**src/rtl/display_pkg.sv**
```systemverilog
// Shared display definitions: transmit FSM encoding and default digit geometry,
// common to the segment encoder and the frame serializer.
package display_pkg;

    typedef enum logic [1:0] {
        ST_IDLE  = 2'd0,
        ST_SHIFT = 2'd1,
        ST_LATCH = 2'd2
    } tx_state_t;

    localparam int DEF_SEG_BITS   = 8;
    localparam int DEF_NUM_DIGITS = 6;

endpackage

```
**src/rtl/seg_frame_serializer_sr_bit_timer.sv**
```systemverilog
// Serial bit timer: a divider that produces the serial-clock phase and a
// per-bit tick, plus a bit counter that flags the last bit of a frame.
module sr_bit_timer #(
    parameter int N_BITS  = 48,
    parameter int CLK_DIV = 2
) (
    input  logic clk,
    input  logic rst_n,
    input  logic clr,
    input  logic en,
    output logic sclk_phase,
    output logic bit_tick,
    output logic frame_done
);

    localparam int DIV_W = $clog2(2 * CLK_DIV) + 1;
    localparam int BIT_W = $clog2(N_BITS) + 1;

    localparam logic [DIV_W-1:0] DIV_LAST = DIV_W'(2 * CLK_DIV - 1);
    localparam logic [DIV_W-1:0] DIV_HALF = DIV_W'(CLK_DIV);
    localparam logic [BIT_W-1:0] BIT_LAST = BIT_W'(N_BITS - 1);

    logic [DIV_W-1:0] div_cnt;
    logic [BIT_W-1:0] bit_cnt;

    // Low half of the bit period first, so data settles before the rising edge.
    assign sclk_phase = (div_cnt >= DIV_HALF);
    assign bit_tick   = en & (div_cnt == DIV_LAST);
    assign frame_done = bit_tick & (bit_cnt == BIT_LAST);

    // Divider wraps at the terminal count and bumps the bit counter; clear wins over enable.
    always_ff @(posedge clk) begin
        if (!rst_n || clr) begin
            div_cnt <= '0;
            bit_cnt <= '0;
        end else if (en) begin
            if (div_cnt == DIV_LAST) begin
                div_cnt <= '0;
                bit_cnt <= bit_cnt + 1'b1;
            end else begin
                div_cnt <= div_cnt + 1'b1;
            end
        end
    end

endmodule

```
**src/rtl/seg_frame_serializer.sv**
```systemverilog
// Frame serializer for daisy-chained display shift registers: one-frame
// holding buffer behind a valid/ready handshake, MSB-first shift-out with a
// divided serial clock, a latch pulse per frame and optional auto-refresh.
module seg_frame_serializer
    import display_pkg::*;
#(
    parameter int NUM_DIGITS = DEF_NUM_DIGITS,
    parameter int SEG_BITS   = DEF_SEG_BITS,
    parameter int CLK_DIV    = 2,
    parameter int REFRESH    = 1
) (
    input  logic                           i_clk,
    input  logic                           i_reset_n,
    input  logic                           i_en,
    input  logic [NUM_DIGITS*SEG_BITS-1:0] i_frame,
    input  logic                           i_frame_valid,
    output logic                           o_frame_ready,
    output logic                           o_serial_data,
    output logic                           o_serial_clk,
    output logic                           o_serial_latch,
    output logic                           o_busy
);

    localparam int N_BITS = NUM_DIGITS * SEG_BITS;

    tx_state_t state, state_nxt;

    logic [N_BITS-1:0] hold_reg;
    logic [N_BITS-1:0] shift_reg;
    logic              hold_full;
    logic              loaded;

    logic load_shift;
    logic take_hold;
    logic tmr_clr;
    logic tmr_en;
    logic sclk_phase;
    logic bit_tick;
    logic frame_done;
    logic accept;

    assign accept = i_frame_valid & ~hold_full;

    sr_bit_timer #(
        .N_BITS  (N_BITS),
        .CLK_DIV (CLK_DIV)
    ) u_timer (
        .clk        (i_clk),
        .rst_n      (i_reset_n),
        .clr        (tmr_clr),
        .en         (tmr_en),
        .sclk_phase (sclk_phase),
        .bit_tick   (bit_tick),
        .frame_done (frame_done)
    );

    // State register.
    always_ff @(posedge i_clk) begin
        if (!i_reset_n) begin
            state <= ST_IDLE;
        end else begin
            state <= state_nxt;
        end
    end

    // Next state and datapath controls; a pending frame beats a refresh.
    always_comb begin
        state_nxt  = state;
        load_shift = 1'b0;
        take_hold  = 1'b0;
        tmr_clr    = 1'b0;
        tmr_en     = 1'b0;
        case (state)
            ST_IDLE: begin
                tmr_clr = 1'b1;
                if (i_en && hold_full) begin
                    load_shift = 1'b1;
                    take_hold  = 1'b1;
                    state_nxt  = ST_SHIFT;
                end else if (i_en && (REFRESH != 0) && loaded) begin
                    load_shift = 1'b1;
                    state_nxt  = ST_SHIFT;
                end
            end
            ST_SHIFT: begin
                tmr_en = i_en;
                if (frame_done) begin
                    tmr_clr   = 1'b1;
                    state_nxt = ST_LATCH;
                end
            end
            ST_LATCH: begin
                // The divider times one full bit period for the latch pulse.
                tmr_en = i_en;
                if (bit_tick) begin
                    tmr_clr   = 1'b1;
                    state_nxt = ST_IDLE;
                end
            end
            default: begin
                tmr_clr   = 1'b1;
                state_nxt = ST_IDLE;
            end
        endcase
    end

    // Holding buffer: content is kept after transfer so refresh can resend it.
    always_ff @(posedge i_clk) begin
        if (!i_reset_n) begin
            hold_reg  <= '0;
            hold_full <= 1'b0;
            loaded    <= 1'b0;
        end else if (accept) begin
            hold_reg  <= i_frame;
            hold_full <= 1'b1;
            loaded    <= 1'b1;
        end else if (take_hold) begin
            hold_full <= 1'b0;
        end
    end

    // Shift register: loads from the buffer, shifts left at each bit boundary.
    always_ff @(posedge i_clk) begin
        if (!i_reset_n) begin
            shift_reg <= '0;
        end else if (load_shift) begin
            shift_reg <= hold_reg;
        end else if ((state == ST_SHIFT) && bit_tick) begin
            shift_reg <= shift_reg << 1;
        end
    end

    assign o_frame_ready  = ~hold_full;
    assign o_serial_data  = (state == ST_SHIFT) & shift_reg[N_BITS-1];
    assign o_serial_clk   = (state == ST_SHIFT) & sclk_phase;
    assign o_serial_latch = (state == ST_LATCH);
    assign o_busy         = (state != ST_IDLE);

endmodule

```
**config.mk**
```make
export PLATFORM = ihp-sg13g2
export DESIGN_NAME = seg_frame_serializer
export DESIGN_NICKNAME = d
export VERILOG_FILES = /design/src/rtl/display_pkg.sv /design/src/rtl/seg_frame_serializer_sr_bit_timer.sv /design/src/rtl/seg_frame_serializer.sv
export SDC_FILE = /design/constraint.sdc
export NUM_CORES = 1
export LEC_CHECK = 0
export ABC_AREA = 1
export BUFFER_PORTS_ARGS = -buffer_cell sg13g2_buf_4
export CORE_AREA = 25 25 192 195
export DETAILED_ROUTE_END_ITERATION = 8
export DIE_AREA = 0 0 217 220
export MAX_ROUTING_LAYER = Metal4
export PLACE_DENSITY_LB_ADDON = 0.2
export SETUP_SLACK_MARGIN = 0.02
export SYNTH_ARGS = -nofsm -noshare
export SYNTH_HDL_FRONTEND = slang
export SYNTH_SLANG_ARGS = --single-unit
```
**constraint.sdc**
```tcl
create_clock -name i_clk -period 1.43 [get_ports i_clk]
set_input_delay 0.286 -clock i_clk [delete_from_list [all_inputs] [get_ports i_clk]]
set_output_delay 0.286 -clock i_clk [all_outputs]
set_load 0.02 [all_outputs]
```
==> impl_metrics.ini, run 1 <==
[setup_path]
critPathRequiredTime_ns = 1.62
r2r_start = u_timer.div_cnt[1]
endpoint_kind = flip-flop
crit_family = simple AND/OR/NAND/NOR gates
worst_r2r_path_depth = 9
start_kind = flip-flop
cp_slowest_cell = dfrbpq_1
crit_buf_inv = 2
r2r-end = shift_reg[12]
worstPathMaxFanout = 8
cp.arrival_ns = 1.45
slowest_delay_ns = 0.21
cp_num_cells = 9
critical_path_class = reg -> reg
crit_path_frequent_cell = nand2_2
cp_cell_sequence = nand2_2 > nor2_2 > nand4_1 > nand2_2 > buf_2 > buf_2 > nand2_2 > nand2_2 > nor2_2
r2r_setup_slack_ns = 0.17

[timing]
worst_pin_slew_ns = 0.253
slew_violations = 0
max_freq_ghz = 0.796
setup_tns_ns = 0
hold_viol = 0
period_needed_ns = 1.26
fin_crit_sh_pct = 87.9
rsz0062_at_grt = false
fin_skew_ns = 0.00291
slew_headroom_pct = 89.9
setup_viol = 0
drv_fanout = 1

[clock_network]
cts-root-buf = buf_8
clock-sinks = 110
cts_hold_buffers = 0
cts_resized = 0
cts_buffers = 17
clock_latency_ns = 0.30
cts_tree = built
ctsHtreeMaxLevel = 4
post_cts.repair.setup_buffers = 0
worst_setup_hold_path_clk_slew_ns = 0.03
cts.path.max_buffers = 2

[hold_path]
hold_class = in -> reg
min_from = i_reset_n
hold_end = hold_reg[22]
hold_path_depth = 3

[yosys]
netlist_area_sq_um = 10600
synth_top_area_share_pct = 50.6
synth_cells = 670
synth_top_area_cell = dfrbpq_1
ys_seq_area_share_pct = 50.6
yosys_warnings = 1
synthTopCellsByArea = dfrbpq_1, a21oi_1, nand2_2
yosys_register_bits = 110
syn_area_per_cell_sq_um = 15.9
ys_types = 24

[die]
pin_count = 57
core_sq_um = 27700
dieArea_sq_um = 47700
die_h_um = 220
die_x_um = 217
taps = 0
row_count = 44
initial_core_util_pct = 38.4

[place]
place.gp.congestion = 0.585
numPortBuffers = 56
hpwl_mm = 13.4

[final_layout]
drive_above_1_share_pct = 24.5
syn_to_final_growth_pct = 20.8
fin_util_pct = 46.4
antenna_cells = 0
nets = 935
final_cell_mix = dfrbpq_1, tiehi, a21oi_1

[routing]
drtIter0Drc = 164
wl_per_cell_um = 18.9
firstDrtPassIters = 4
remaining_drc_errors = 0
via_count = 4330
antenna_left = 0
top_layer_used = Metal4
drt-metal2-wl_mm = 9.43
avgViaCountPerCell = 4.90
wl_metal4_um = 211
wl_mm = 16.7
wl_metal3_mm = 7.07

[power_and_ir_drop]
total_power_mw = 7.90
power_density_nw_per_um2 = 614
power.leakage_nw = 985
vdd_drop_max_mv = 4.53

[grt]
grt_max_degree = 17
globalRoute.totalOverflow = 0
grt_pass1_wl_mm = 27.4
grt_antenna_before_repair = 0
grt.total_usage_pct = 6.78
grt_pass1_vias = 4683

[outcome]
status = finished, violations left
violations = fanout limit

[run]
maxCapViolCount = 0
worst reg2reg max path, delay by kind of cell, from the launching register on:
| family | cells | stage delay [ns] |
|---|---|---|
| buffers and inverters | 2 | 0.32 |
| flip-flops | 1 | 0.21 |
| AND/OR/NAND/NOR | 7 | 0.61 |
cells in the mapped netlist:
library cell  number
nand3_1            3
and2_1             1
tiehi              1
inv_2              1
dfrbpq_1         110
buf_1             13
nor2_1            65
nor2_2            47
nor2b_1           48
o21ai_1           50
xor2_1             1
nand2_1           45
inv_1             63
nand2_2           74
nand4_1            2
buf_2              8
a21oi_1          101
nor3_1             8
nand2b_1           2
buf_8             11
xnor2_1            2
buf_16             5
a21oi_2            1
buf_4              8
layer usage:
layer | global-route usage, % | up-vias
Metal1 | - | 2512
Metal2 | 12.3 | 1798
Metal3 | 7.79 | 20
Metal4 | 0 | 0
Metal5 | - | -
area by class of cell:
cell class / instances / area, sq um
Inverter: 64 / 350
Fill cell: 1711 / 14800
Tie cell: 110 / 798
Sequential cell: 110 / 5390
Clock buffer: 17 / 749
Multi-Input combinational cell: 450 / 4130
Timing Repair Buffer: 130 / 1430
Clock inverter: 2 / 10.9
worst max path at each step:
stage | from | to
finish | u_timer.div_cnt[1] | shift_reg[12]
global route | u_timer.div_cnt[1] | shift_reg[12]
floorplan | u_timer.div_cnt[1] | shift_reg[2]
global placement | i_en | shift_reg[12]
CTS | u_timer.div_cnt[1] | shift_reg[12]
detailed placement | i_en | shift_reg[19]
where the power goes:
part           internal [mW]  switching (mW)  total (mW)
combinational          0.354           0.455       0.808
sequential              4.46          0.0768        4.54
clock                   1.68           0.867        2.55
total                   6.50            1.40        7.90
per-stage QoR:
stage / setup slack, ns / hold WS, ns / instances / area (sq um)
after floorplan: 0.447 / 0.266 / 779 / 11400
after global placement: 0.125 / 0.279 / 863 / 12100
after detailed placement: 0.116 / 0.283 / 864 / 12100
after CTS: 0.137 / 0.149 / 883 / 12900
after global routing: 0.0307 / 0.155 / 883 / 12900
final: 0.173 / 0.177 / 883 / 12900
logic make-up (layout without fill, tap and decap cells):
kind of cell / after synthesis / in the layout / share of synthesized area (%)
xor+xnor: 3 / 3 / 0.409
simple gates: 295 / 295 / 25.4
flops: 110 / 110 / 50.6
buf+inv: 109 / 213 / 10.5
compound gates: 152 / 152 / 13.0
other cells: 1 / 110 / 0.0682
Power figures use the tool's default switching activity.
==> inputs of run 2 (changes only) <==
--- a/config.mk
+++ b/config.mk
@@ -12,7 +12,7 @@
 export DIE_AREA = 0 0 217 220
 export MAX_ROUTING_LAYER = Metal4
 export PLACE_DENSITY_LB_ADDON = 0.2
-export SETUP_SLACK_MARGIN = 0.02
+export SETUP_SLACK_MARGIN = 0.3
 export SYNTH_ARGS = -nofsm -noshare
 export SYNTH_HDL_FRONTEND = slang
 export SYNTH_SLANG_ARGS = --single-unit
==> impl_metrics.ini, run 2 (synthesized netlist as in run 1, its figures left out) <==
[clock_network]
worst_setup_hold_path_clk_slew_ns = 0.03
cts-root-buf = buf_8
cts_buffers = 17
clock_latency_ns = 0.30
cts_tree = built
clock-sinks = 110
cts_hold_buffers = 0
cts.path.max_buffers = 2
ctsHtreeMaxLevel = 4

[routing]
remaining_drc_errors = 0
via_count = 4490
drtIter0Drc = 156
wl_per_cell_um = 19.4
avgViaCountPerCell = 4.91
wl_mm = 17.8
antenna_left = 0
firstDrtPassIters = 4

[grt]
grt.total_usage_pct = 6.86
grt_pass1_vias = 4726
grt_pass1_wl_mm = 27.7
grt_max_degree = 17
grt_antenna_before_repair = 0
globalRoute.totalOverflow = 0

[die]
row_count = 44
initial_core_util_pct = 38.4
dieArea_sq_um = 47700
core_sq_um = 27700
die_h_um = 220
pin_count = 57
die_x_um = 217
taps = 0

[setup_path]
start_kind = flip-flop
worstPathMaxFanout = 6
cp_cell_sequence = nor2_2 > nand2_2 > nor2_2 > buf_8 > buf_16 > buf_16 > nor2b_1 > a21oi_2 > nand2_2 > nand2_2 > nor2_2
slowest_delay_ns = 0.19
critPathRequiredTime_ns = 1.62
crit_buf_inv = 3
critical_path_class = reg -> reg
cp.arrival_ns = 1.36
cp_slowest_cell = dfrbpq_2
crit_family = simple AND/OR/NAND/NOR gates
endpoint_kind = flip-flop

[place]
postPlaceCellArea_sq_um = 12100
hpwl_mm = 13.4
numPortBuffers = 56
place.gp.congestion = 0.585
dp_worst_setup_slack_ns = 0.116

[final_layout]
syn_to_final_growth_pct = 32.9
stdcell_area_sq_um = 14100
layout.cells.most_common = tiehi
drive_above_1_share_pct = 32.4
final_cell_mix = tiehi, dfrbpq_1, nand2_2
nets = 966
nFillCells = 1617
antenna_cells = 0

[timing]
slew_headroom_pct = 89.4
slew_violations = 0
worst_pin_slew_ns = 0.265
drv_fanout = 1
max_freq_ghz = 0.850
rsz0062_at_grt = true
hold_viol = 0
fin_crit_sh_pct = 82.3
setup_viol = 0
setup_tns_ns = 0
setup_slack_ns = 0.253
whs_ns = 0.180
fin_skew_ns = 0.00296
period_needed_ns = 1.18

[power_and_ir_drop]
seq_power_share_pct = 55.5
power.leakage_nw = 945
combPwrFrac_pct = 13.6
internal_power_mw = 6.73
power_density_nw_per_um2 = 579
vdd_drop_max_mv = 6.19
clockPowerShare_pct = 31.0
power_switching_mw = 1.47
swShare_pct = 17.9

[outcome]
status = finished, violations left
violations = fanout limit

[run]
maxCapViolCount = 0

[hold_path]
hold_class = in -> reg
==> run 2: path summary, 6_finish.rpt <==
check / from / end / slack [ns] / depth (start not counted)
worst max register to register: state[0] / shift_reg[39] / 0.25 / 11
worst min register to register: hold_reg[23] / hold_reg[23] / 0.29 / 2
worst min-delay path: i_reset_n / hold_reg[22] / 0.18 / 3
worst max-delay path: state[0] / shift_reg[39] / 0.25 / 11
==> run 2: layout make-up <==
| cell class | instances | area [sq um] | area share [%] |
|---|---|---|---|
| clock buffers | 17 | 749 | 5.30 |
| clock inverters | 2 | 10.9 | 0.0769 |
| inverters | 64 | 350 | 2.47 |
| multi-input cells | 450 | 4330 | 30.6 |
| flip-flops and latches | 110 | 5400 | 38.1 |
| tie cells | 110 | 798 | 5.64 |
| repair buffers | 161 | 2510 | 17.7 |
==> run 2: worst register-to-register path: stages, from the launching register on <==
cell      delay [ns]
dfrbpq_2        0.19
nor2_2          0.08
nand2_2         0.08
nor2_2          0.17
buf_8           0.15
buf_16          0.08
buf_16          0.07
nor2b_1         0.04
a21oi_2         0.07
nand2_2         0.06
nand2_2         0.05
nor2_2          0.03
==> run 2: through the flow <==
step / power (mW) / std cells / utilization (%)
global route: 8.51 / 914 / 51.1
CTS: 8.03 / 893 / 47.4
finish: 8.20 / 914 / 51.1
global placement: 5.37 / 863 / 43.6
floorplan: 5.23 / 779 / -
detailed placement: 5.39 / 864 / 43.7
==> run 2: power groups by stage <==
stage | clock network, mW | registers [mW] | logic, mW
floorplan | 0 | 4.55 | 0.682
global placement | 0 | 4.58 | 0.789
detailed placement | 0 | 4.58 | 0.810
CTS | 2.62 | 4.54 | 0.873
global route | 2.73 | 4.56 | 1.22
finish | 2.54 | 4.55 | 1.11
==> run 2: timing repair <==
| item | in CTS | in global routing |
|---|---|---|
| setup endpoints to repair | 57 | 77 |
| pin swaps | 3 | 21 |
| setup buffers | 10 | 21 |
| resized for setup | 36 | 105 |
==> run 2: per-layer routing <==
layer | wire length, um | up-vias | GRT usage (%) | share of wire, %
Metal5 | 0 | - | - | 0
Metal4 | 103 | 0 | 0 | 0.58
Metal3 | 7330 | 18 | 7.79 | 41
Metal2 | 10300 | 1893 | 12.5 | 58
Metal1 | - | 2579 | - | -
